File: src/rtl/instruction_fetch.sv
// Instruction fetch stage: owns the PC, issues one memory read per instruction,
// captures the registered read data and hands it to decode over valid/ready.
module instruction_fetch #(
  parameter int adressBusWidth   = 16,
  parameter int instructionWidth = 32,
  parameter logic [adressBusWidth-1:0] resetVector = 'h400
) (
  input  logic                        clk,
  input  logic                        clear,
  input  logic                        fetchEnable,
  input  logic                        branchTaken,
  input  logic [adressBusWidth-1:0]   branchTarget,
  input  logic                        instrReady,
  input  logic [instructionWidth-1:0] memDataIn,
  output logic [adressBusWidth-1:0]   memAddress,
  output logic                        memRead,
  output logic                        memWrite,
  output logic [instructionWidth-1:0] memWriteData,
  output logic [instructionWidth-1:0] instr,
  output logic [adressBusWidth-1:0]   instrPc,
  output logic                        instrValid
);

  typedef enum logic [1:0] {
    ST_FETCH = 2'd0,
    ST_WAIT  = 2'd1,
    ST_HOLD  = 2'd2
  } state_t;

  localparam logic [adressBusWidth-1:0] PC_STEP = {{(adressBusWidth-1){1'b0}}, 1'b1};

  state_t                      r_state;
  state_t                      w_next;
  logic [adressBusWidth-1:0]   r_pc;
  logic [instructionWidth-1:0] r_instr;
  logic [adressBusWidth-1:0]   r_instrPc;

  always_ff @(posedge clk) begin
    if (clear) r_state <= ST_FETCH;
    else       r_state <= w_next;
  end

  // A redirect abandons whatever is in flight or held and restarts fetching.
  always_comb begin
    w_next = r_state;
    unique case (r_state)
      ST_FETCH: if (fetchEnable) w_next = ST_WAIT;
      ST_WAIT:  w_next = ST_HOLD;
      ST_HOLD:  if (instrReady) w_next = ST_FETCH;
      default:  w_next = ST_FETCH;
    endcase
    if (branchTaken) w_next = ST_FETCH;
  end

  always_comb begin
    memRead    = (r_state == ST_FETCH) && fetchEnable && !clear;
    instrValid = (r_state == ST_HOLD);
  end

  always_ff @(posedge clk) begin
    if (clear) begin
      r_pc      <= resetVector;
      r_instr   <= '0;
      r_instrPc <= '0;
    end else if (branchTaken) begin
      r_pc <= branchTarget;
    end else if (r_state == ST_WAIT) begin
      r_instr   <= memDataIn;
      r_instrPc <= r_pc;
      r_pc      <= r_pc + PC_STEP;
    end
  end

  assign memAddress   = r_pc;
  assign memWrite     = 1'b0;
  assign memWriteData = '0;
  assign instr        = r_instr;
  assign instrPc      = r_instrPc;

endmodule
File: config.mk
export PLATFORM = ihp-sg13g2
export DESIGN_NAME = instruction_fetch
export DESIGN_NICKNAME = d
export VERILOG_FILES = /design/src/rtl/instruction_fetch.sv
export SDC_FILE = /design/constraint.sdc
export NUM_CORES = 1
export LEC_CHECK = 0
export BUFFER_PORTS_ARGS = -buffer_cell sg13g2_buf_2
export CORE_MARGIN = 17
export CORE_UTILIZATION = 53
export CTS_CLUSTER_SIZE = 4
export DETAILED_ROUTE_END_ITERATION = 8
export GPL_ROUTABILITY_DRIVEN = 0
export MAX_ROUTING_LAYER = Metal4
export PLACE_DENSITY = 0.85
export SYNTH_ARGS = -nofsm -noshare
export SYNTH_HDL_FRONTEND = slang
export SYNTH_SLANG_ARGS = --single-unit
export TNS_END_PERCENT = 50
File: constraint.sdc
create_clock -name clk -period 1.5 [get_ports clk]
set_input_delay 0.375 -clock clk [delete_from_list [all_inputs] [get_ports clk]]
set_output_delay 0.375 -clock clk [all_outputs]
set_load 0.01 [all_outputs]
==> summary.md, run 1 <==
| Metric | Value |
|---|---|
| Core Region | 0.0108 sq mm |
| Global router's overall resource usage | 13.1% |
| Crit-path leading delay family | simple AND/OR/NAND/NOR gates |
| Multi-input gate area | 0.00225 sq mm |
| Layout area overhead | 35.1% |
| Max-Cap Viols | 0 |
| R2R setup slack | 0.23 ns |
| FP Rows | 27 |
| Failing checks | max-fanout violations |
| Post-Synthesis Cells | 380 |
| Final nets | 650 |
| CTS tree | built |
| Slew headroom | 89.3% |
| Largest net degree at the start of global routing | 17 |
| Max incr delay on CP | 0.28 ns |
| CTS root buf | buf_4 |
| Pins Over Slew Limit | 0 |
| Fin. Hold Viols | 0 |
| Fin crit period | 1.35 ns |
| Reg2reg end | memAddress[13] |
| Post-cts sizing count | 0 |
| Initial DRC count | 149 |
| Crit end category | output port |
| Post-Route Skew | 0.00329 ns |
| CP Launch Type | register |
| Vias | 3,068 |
| Required @ worst endpoint | 1.12 ns |
| Slowest cell on crit path | nor4_1 |
| CTS Buf Count | 17 |
| Worst reg-to-reg path cell count | 5 |
| Final ANT Viol Nets | 0 |
| Tap Cells | 0 |
| CTS Hold Bufs | 0 |
| Yosys synthesis warning count | 1 |
| Cell Area, Synth | 0.00599 sq mm |
| Grt ovf | 0 |
| Drc violations | 0 |
| CP Cell Sequence | nor4_1 -> buf_2 |
| Routed WL per cell | 22.5 um |
| Setup TNS | 0 ns |
| WP buf/inv | 1 |
| Worst r2r src | memAddress[2] |
| Instance count on the critical path | 2 |
| Place WS | 0.228 ns |
| Initial Utilization | 55.6% |
| Setup bufs post-CTS | 0 |
| Max Buffers Root-to-Sink | 2 |
| Ratio of cells with drive above 1 in the final layout | 25.5% |
| Worst setup endpoint | memRead |
| Register area share after synthesis | 54.0% |
| Die Y | 140 um |
| Count of unique library cells instantiated by Yosys | 34 |
| Clk sinks | 66 |
| I/O Buffers | 118 |
| DIE WIDTH | 140 um |
| Max IR drop VDD | 5.46 mV |
| First-pass GRT wire length | 20,700 um |
| Worst-path clk slew | 0.03 ns |
| LEAKAGE | 0.212 uW |
| PnR worst setup slack | 0.154 ns |
| Worst-Margin Slew | 0.269 ns |
| DR pass1 iterations | 4 |
| Reg area | 0.00323 sq mm |
| Outcome | finished, violations left |
| HPWL after detailed placement | 11,300 um |
| Final WL | 13,700 um |
| Cell area power density | 503 mW/mm^2 |
| Crit path from | r_state[1] |
| Fmax achieved | 743 MHz |
| Fillers | 491 |
| RSZ-0062 raised after global routing | no |
| Syn avg cell area | 15.8 sq um |
| HP Class | in -> reg |
| Synthesized flop and latch total | 66 |
| Antenna Cells | 0 |
| Tcrit/Tclk final | 89.7% |
| Max-fanout violation count | 1 |
| CTS H-tree depth | 4 |
| # IOs | 152 |
| Vias in the first global route | 3,119 |
| Max Fanout on Critical Path | 4 |
| Final Setup Violations | 0 |
| CP Class | reg -> out |
| Die area | 0.0197 sq mm |
| Antenna violations before repair | 0 |
| Vias per cell | 5.04 |
| Endpoint arrival time on the critical path | 0.97 ns |
| Skew-Pair Late Insertion Delay | 0.33 ns |
[logic make-up after synthesis]
logic type      share of synthesized area, %
compound gates                          11.4
xor+xnor                                1.45
buf+inv                                 8.33
flops                                   54.0
mux                                    0.606
other cells                            0.242
simple gates                            24.0
[cells in the final DEF (no fill, tap or decap), drive strengths merged]
master	count
or3	2
nand2b	1
xor2	1
a22oi	1
nor3	5
nand4	6
and2	4
nand3	4
a21oi	61
dfrbpq	66
inv	23
and3	1
mux2	2
tiehi	66
nand3b	2
and4	6
or2	4
nor2b	5
o21ai	7
nand2	107
tielo	33
a221oi	2
xnor2	5
buf	174
nor4	8
nor2	13
[cell usage after synthesis (all sizes together)]
cell	instances	area, sq um
a21oi	61	581
tiehi	1	7.26
o21ai	7	63.5
nor2	13	94.3
buf	56	450
tielo	1	7.26
and4	6	87.1
nand2	107	777
and3	1	12.7
a22oi	1	10.8
or3	2	27.2
xor2	1	14.5
nor2b	5	49.0
mux2	2	36.3
nand2b	1	9.07
inv	9	49.0
or2	4	36.3
nand4	6	65.3
dfrbpq	66	3230
a221oi	2	29.0
and2	4	36.3
nand3	4	36.3
nand3b	2	25.4
nor4	8	131
xnor2	5	72.6
nor3	5	52.6
[per-layer routing]
layer   wire length [um]  track usage, %  vias up
Metal5                 0               -        -
Metal4               444           0.543        0
Metal3              5490            13.4       70
Metal2              7740            25.4     1372
Metal1                 -               -     1626
[cell type report]
cell class	instances	share of cell area, %
Sequential cell	66	39.9
Inverter	9	0.605
Clock buffer	17	4.84
Tie cell	99	8.87
Clock inverter	14	0.941
Timing Repair Buffer	157	17.1
Multi-Input combinational cell	247	27.7
[how the worst min path moves through the flow]
stage / end / cells after the start / slack (ns) / start
after detailed placement: instr[3] / 2 / 0.29 / instr[3]
final: instr[31] / 3 / 0.21 / memDataIn[31]
after global routing: instr[14] / 3 / 0.18 / memDataIn[14]
after global placement: instr[1] / 2 / 0.28 / instr[1]
after floorplan: instr[0] / 2 / 0.30 / instr[0]
after CTS: instr[3] / 3 / 0.20 / memDataIn[3]
[flip-flops by register name, indices dropped and copies added, names as in the netlist]
name	cells
instr	32
instrPc	16
memAddress	16
r_state	2
[per-stage QoR]
stage / area (sq um) / hold WS (ns) / std cells / utilization, % / power, uW
after global placement: 7630 / 0.284 / 578 / 70.8 / 2740
after CTS: 8100 / 0.199 / 609 / 75.1 / 4090
after detailed placement: 7630 / 0.289 / 578 / 70.8 / 2750
final: 8100 / 0.213 / 609 / 75.1 / 4070
after floorplan: 6700 / 0.303 / 477 / - / 2640
after global routing: 8100 / 0.183 / 609 / 75.1 / 4220
[worst register-to-register path, stage delays in order, from the launching register on]
cell and delay [ns]:
dfrbpq_1 0.26, nand4_1 0.24, nor3_2 0.17, buf_1 0.22, and4_1 0.21, nor4_2 0.04
[where the power goes]
part	internal, uW	switching, uW
sequential	2440	33.7
combinational	108	155
clock	831	507
Note: power is estimated with default switching activity, not from simulation.
==> run 2: changes to the inputs <==
--- a/config.mk
+++ b/config.mk
@@ -8,9 +8,8 @@
 export BUFFER_PORTS_ARGS = -buffer_cell sg13g2_buf_2
 export CORE_MARGIN = 17
 export CORE_UTILIZATION = 53
-export CTS_CLUSTER_SIZE = 4
+export CTS_CLUSTER_SIZE = 6
 export DETAILED_ROUTE_END_ITERATION = 8
-export GPL_ROUTABILITY_DRIVEN = 0
 export MAX_ROUTING_LAYER = Metal4
 export PLACE_DENSITY = 0.85
 export SYNTH_ARGS = -nofsm -noshare
==> constraint.sdc (replaced) <==
create_clock -name clk -period 1.5 [get_ports clk]
set_input_delay 0.075 -clock clk [delete_from_list [all_inputs] [get_ports clk]]
set_output_delay 0.075 -clock clk [all_outputs]
set_load 0.01 [all_outputs]
==> run 2 against run 1 <==
Compared with the run above: first-iteration DRC count is 83% higher; critical path type is now reg -> reg; register-to-register slack worse by 0.08 ns; the flow still finishes with violations (max-fanout violations); fmax is 0.32% lower; clock power hardly changed; via count is 8.3% higher; non-clock buffer count is 49 higher; critical endpoint is now instr[24]; total power is 2.3% higher; global-route usage is 1.7 points higher; count of clock-buffer cells in the layout stayed put; sequential cell count stayed put; sequential power hardly changed.
==> summary.md, run 2 (same netlist as run 1, synthesis figures left out) <==
| Metric | Value |
|---|---|
| Outcome | finished, violations left |
| Failing checks | max-fanout violations |
| Slew headroom | 90.0% (+0.70 points) |
| Largest register FFs | 32 (unchanged) |
| PnR worst setup slack | 0.150 ns (-0.00439 ns) |
| Post-Route Skew | 0.00279 ns (-0.000499 ns) |
| # IOs | 152 (unchanged) |
| Fin. Hold Viols | 0 (unchanged) |
| Fin crit period | 1.35 ns (+0.00439 ns) |
| Max-Cap Viols | 0 (unchanged) |
| FP Rows | 27 (unchanged) |
| Worst-path clk slew | 0.03 ns (about the same) |
| Vias per cell | 5.05 (+0.22%) |
| Placer congestion estimate | 0.711 |
| Most common cell after layout, fill and taps aside | buf_2 |
| Grt ovf | 0 (unchanged) |
| I/O Buffers | 118 (unchanged) |
| Vias | 3,322 (+8.3%) |
| Metal4 routed WL | 638 um (+44%) |
| CP Launch Type | register |
| Layout area overhead | 48.7% |
| Max-fanout violation count | 1 (unchanged) |
| Initial DRC count | 273 (+83%) |
| DIE WIDTH | 140 um (unchanged) |
| Final ANT Viol Nets | 0 (unchanged) |
| Metal2 WL | 8440 um (+9.1%) |
| Drc violations | 0 (unchanged) |
| Worst-Margin Slew | 0.252 ns (-0.0177 ns) |
| CTS root buf | buf_4 |
| LEAKAGE | 0.189 uW (-11%) |
| Ratio of cells with drive above 1 in the final layout | 22.9% (-2.5 points) |
| Max Buffers Root-to-Sink | 2 (unchanged) |
| Final nets | 699 (+7.5%) |
| Tcrit/Tclk final | 90.0% (+0.29 points) |
| Routed WL per cell | 22.6 um (+0.83%) |
| CTS Buf Count | 17 (unchanged) |
| Final Setup Violations | 0 (unchanged) |
| Required @ worst endpoint | 1.70 ns (+0.58 ns) |
| Tap Cells | 0 (unchanged) |
| Largest net degree at the start of global routing | 17 (unchanged) |
| Max IR drop VDD | 6.32 mV (+16%) |
| Cell area power density | 467 mW/mm^2 (-7.1%) |
| HP Class | in -> reg |
| Skew-Pair Late Insertion Delay | 0.32 ns (about the same) |
| Setup TNS | 0 ns (unchanged) |
| Antenna violations before repair | 0 (unchanged) |
| Global router's overall resource usage | 14.8% (+1.7 points) |
| Place WS | 0.297 ns (+0.0691 ns) |
| Endpoint arrival time on the critical path | 1.55 ns (+0.58 ns) |
| Vias in the first global route | 3,553 (+14%) |
| Initial Utilization | 55.6% (unchanged) |
| Antenna Cells | 0 (unchanged) |
| Final WL | 14,900 um (+8.9%) |
| RSZ-0062 raised after global routing | no |
| Die area | 0.0197 sq mm (unchanged) |
| CTS H-tree depth | 4 (unchanged) |
| Core Region | 0.0108 sq mm (unchanged) |
| HPWL after detailed placement | 11,000 um (-2.6%) |
| CTS tree | built |
| Clk sinks | 66 (unchanged) |
| Crit end category | register |
| Fillers | 402 (-18%) |
| Die Y | 140 um (unchanged) |
| Wire length on Metal3 | 5810 um (+6.0%) |
| Fmax achieved | 741 MHz (-0.32%) |
| CP Class | reg -> reg |
| Tot Pwr | 4170 uW (+2.3%) |
| Max Fanout on Critical Path | 8 (+4) |
| DR pass1 iterations | 4 (unchanged) |
| First-pass GRT wire length | 23,600 um (+14%) |
| Most frequent cells in the layout | buf_2 (120), nand2_1 (106), dfrbpq_1 (66), tiehi (66), a21oi_1 (56) |
| Pins Over Slew Limit | 0 (unchanged) |
## run 2: cell types whose count changed in the layout (fill, tap and decap cells not counted)
cell,previous run,this run
nand2_2,0,1
buf_4,1,2
dlygate4sd3_1,0,52
nand2_1,107,106
buf_8,17,16
buf_2,125,120
buf_1,31,33
## run 2: report_power, final
group	switching, uW	total (uW)	internal, uW
Clock	516	1350	829
Combinational	172	348	175
Sequential	34.4	2470	2440
## run 2: layer usage
layer | share of wire [%] | global-route usage (%) | vias to the layer above
Metal2 | 57 | 29.2 | 1492
Metal3 | 39 | 14.7 | 98
Metal5 | 0 | - | -
Metal4 | 4.3 | 0.566 | 0
Metal1 | - | - | 1732
## run 2: path summary, 6_finish.rpt
path / endpoint / depth (start not counted) / startpoint / slack [ns]
hold / removal: r_state[0] / 4 / fetchEnable / 0.02
setup reg to reg: instr[24] / 7 / r_state[0] / 0.15
setup / recovery: instr[24] / 7 / r_state[0] / 0.15
hold reg to reg: instrPc[8] / 2 / instrPc[8] / 0.30
## run 2: area by class of cell
class | instances | area [sq um] | share of cell area [%]
Inverter | 9 | 49.0 | 0.550
Tie cell | 99 | 719 | 8.06
Clock buffer | 17 | 392 | 4.40
Multi-Input combinational cell | 247 | 2250 | 25.2
Clock inverter | 14 | 76.2 | 0.855
Sequential cell | 66 | 3230 | 36.3
Timing Repair Buffer | 206 | 2190 | 24.6
## run 2: repair_timing
action / 4_1_cts / 5_1_grt
endpoints found under the hold margin: 48 / 1
hold buffers: 51 / 1
setup endpoints to repair: 0 / 2
setup buffers: 0 / 0
gates resized for setup: 0 / 1
## run 2: per-stage QoR
stage               cell area (sq um)  hold slack (ns)  std cells  utilization [%]
global route                     8910           0.0101        658             82.7
floorplan                        6700            0.181        477                -
finish                           8910           0.0207        658             82.7
detailed placement               7590            0.247        575             70.4
global placement                 7590            0.245        575             70.4
CTS                              8890          0.00208        657             82.5
## run 2: worst max-delay path, stage by stage (launching register included)
cell and delay (ns):
dfrbpq_1 0.20, nor2b_2 0.18, nand2_2 0.13, buf_4 0.13
buf_1 0.10, nand2_1 0.05, a21oi_1 0.06, dlygate4sd3_1 0.38
==> run 3: changes to the inputs <==
--- a/config.mk
+++ b/config.mk
@@ -6,6 +6,7 @@
 export NUM_CORES = 1
 export LEC_CHECK = 0
 export BUFFER_PORTS_ARGS = -buffer_cell sg13g2_buf_2
+export CORE_ASPECT_RATIO = 1.1
 export CORE_MARGIN = 17
 export CORE_UTILIZATION = 53
 export CTS_CLUSTER_SIZE = 6
==> run 3 against run 2 <==
Compared with the run above: the run still ends with max-fanout violations unresolved; wire length grew 6.0%; sequential power is essentially flat; utilization shrank 2.0 points; first-iteration DRC count grew 4.0%; clock skew grew 0.0027 ns; clock power is essentially flat; final cell count grew 0.15%; register-to-register slack gained 0.096 ns; fmax grew 7.7%; non-clock buffer count grew 1; critical path type unchanged.
==> summary.md, run 3 (same netlist as run 1, synthesis figures left out) <==
| Metric | Value |
|---|---|
| Post-cts sizing count | 0 (unchanged) |
| Slew headroom | 90.3% (+0.37 points) |
| Cell area power density | 469 mW/mm^2 (+0.34%) |
| Max Buffers Root-to-Sink | 2 (unchanged) |
| CTS H-tree depth | 4 (unchanged) |
| HPWL after detailed placement | 11,100 um (+0.91%) |
| Die area | 0.0197 sq mm (about the same) |
| Global router's overall resource usage | 15.1% (+0.28 points) |
| HP Class | in -> reg |
| CTS root buf | buf_4 |
| FP Rows | 29 (+7.4%) |
| Antenna Cells | 0 (unchanged) |
| Max-fanout violation count | 1 (unchanged) |
| Max IR drop VDD | 4.92 mV (-22%) |
| Die Y | 146 um (+3.7%) |
| DIE WIDTH | 135 um (-3.5%) |
| RSZ-0062 raised after global routing | no |
| Max-Cap Viols | 0 (unchanged) |
| CTS Hold Bufs | 51 (unchanged) |
| First-pass GRT wire length | 23,900 um (+1.2%) |
| Final WL | 15,800 um (+6.0%) |
| Fmax achieved | 798 MHz (+7.7%) |
| LEAKAGE | 0.201 uW (+6.8%) |
| # IOs | 152 (unchanged) |
| Largest register FFs | 32 (unchanged) |
| Placer congestion estimate | 0.749 (+5.4%) |
| Crit end category | register |
| Pins Over Slew Limit | 0 (unchanged) |
| Largest net degree at the start of global routing | 17 (unchanged) |
| Setup bufs post-CTS | 0 (unchanged) |
| Outcome | finished, violations left |
| Vias in the first global route | 3,417 (-3.8%) |
| Vias per cell | 5.17 (+2.4%) |
| Fin crit period | 1.25 ns (-0.0964 ns) |
| Post-Route Skew | 0.00545 ns (+0.00266 ns) |
| Antenna violations before repair | 0 (unchanged) |
| Vias | 3,406 (+2.5%) |
| Tot Pwr | 4180 uW (+0.39%) |
| Layout area overhead | 48.7% (about the same) |
| Final Setup Violations | 0 (unchanged) |
| CTS Buf Count | 17 (unchanged) |
| Ratio of cells with drive above 1 in the final layout | 23.5% (+0.57 points) |
| Required @ worst endpoint | 1.70 ns (about the same) |
| Tcrit/Tclk final | 83.6% (-6.4 points) |
| Core Region | 0.0110 sq mm (+2.5%) |
| Failing checks | max-fanout violations |
| Most common cell after layout, fill and taps aside | buf_2 |
| Initial DRC count | 284 (+4.0%) |
| Most frequent cells in the layout | buf_2 (125), nand2_1 (107), dfrbpq_1 (66), tiehi (66), a21oi_1 (56) |
| Worst-Margin Slew | 0.242 ns (-0.00920 ns) |
| Clk sinks | 66 (unchanged) |
| CP Launch Type | register |
| CTS tree | built |
| I/O Buffers | 118 (unchanged) |
| Worst-path clk slew | 0.03 ns (about the same) |
| Fillers | 432 (+7.5%) |
| Max Fanout on Critical Path | 6 (-2) |
| Skew-Pair Late Insertion Delay | 0.33 ns (about the same) |
| Wire length on Metal3 | 5950 um (+2.4%) |
| DR pass1 iterations | 4 (unchanged) |
| Routed WL per cell | 24.0 um (+5.9%) |
| Grt ovf | 0 (unchanged) |
| Setup TNS | 0 ns (unchanged) |
| Initial Utilization | 54.2% (-1.4 points) |
| Final ANT Viol Nets | 0 (unchanged) |
| Fin. Hold Viols | 0 (unchanged) |
| Tap Cells | 0 (unchanged) |
| Endpoint arrival time on the critical path | 1.45 ns (-0.10 ns) |
| Metal2 WL | 9260 um (+9.7%) |
| Final nets | 700 (+0.14%) |
| CP Class | reg -> reg |
| Drc violations | 0 (unchanged) |
| Metal4 routed WL | 584 um (-8.5%) |
==> run 3: worst max-delay path, stage by stage (launching register included) <==
cell	delay (ns)
dfrbpq_1	0.23
nand3b_1	0.22
buf_1	0.18
nor4_1	0.20
mux2_1	0.21
a21oi_1	0.08
==> run 3: through the flow <==
step                cells  setup slack (ns)  area [sq um]  util (%)  hold WS (ns)
CTS                   659             0.263          8910      80.7       0.00651
global route          659             0.177          8910      80.7        0.0322
finish                659             0.246          8910      80.7        0.0231
detailed placement    577             0.267          7610      68.9         0.250
global placement      577             0.332          7610      68.9         0.244
floorplan             477             0.448          6700         -         0.181
==> run 3: final timing paths <==
path / startpoint / endpoint / slack, ns / cells after the start
setup / recovery: memAddress[0] / memAddress[5] / 0.25 / 5
hold / removal: branchTaken / memAddress[8] / 0.02 / 3
setup reg to reg: memAddress[0] / memAddress[5] / 0.25 / 5
hold reg to reg: instrPc[3] / instrPc[3] / 0.30 / 2
==> run 3: final cells by class <==
cell class / count / area [sq um] / area share [%]
Timing Repair Buffer: 207 / 2200 / 24.7
Sequential cell: 66 / 3230 / 36.3
Clock buffer: 17 / 392 / 4.40
Tie cell: 99 / 719 / 8.06
Clock inverter: 14 / 76.2 / 0.855
Multi-Input combinational cell: 247 / 2250 / 25.2
Inverter: 9 / 49.0 / 0.550
==> run 3: layer usage <==
layer,share of wire [%],global-route usage (%)
Metal2,59,31.5
Metal3,38,14.0
Metal4,3.7,0.0458
Metal5,0,-
==> run 3: power breakdown <==
part           switching [uW]  internal (uW)
sequential               35.0           2440
combinational             177            178
clock                     524            830
total                     736           3450
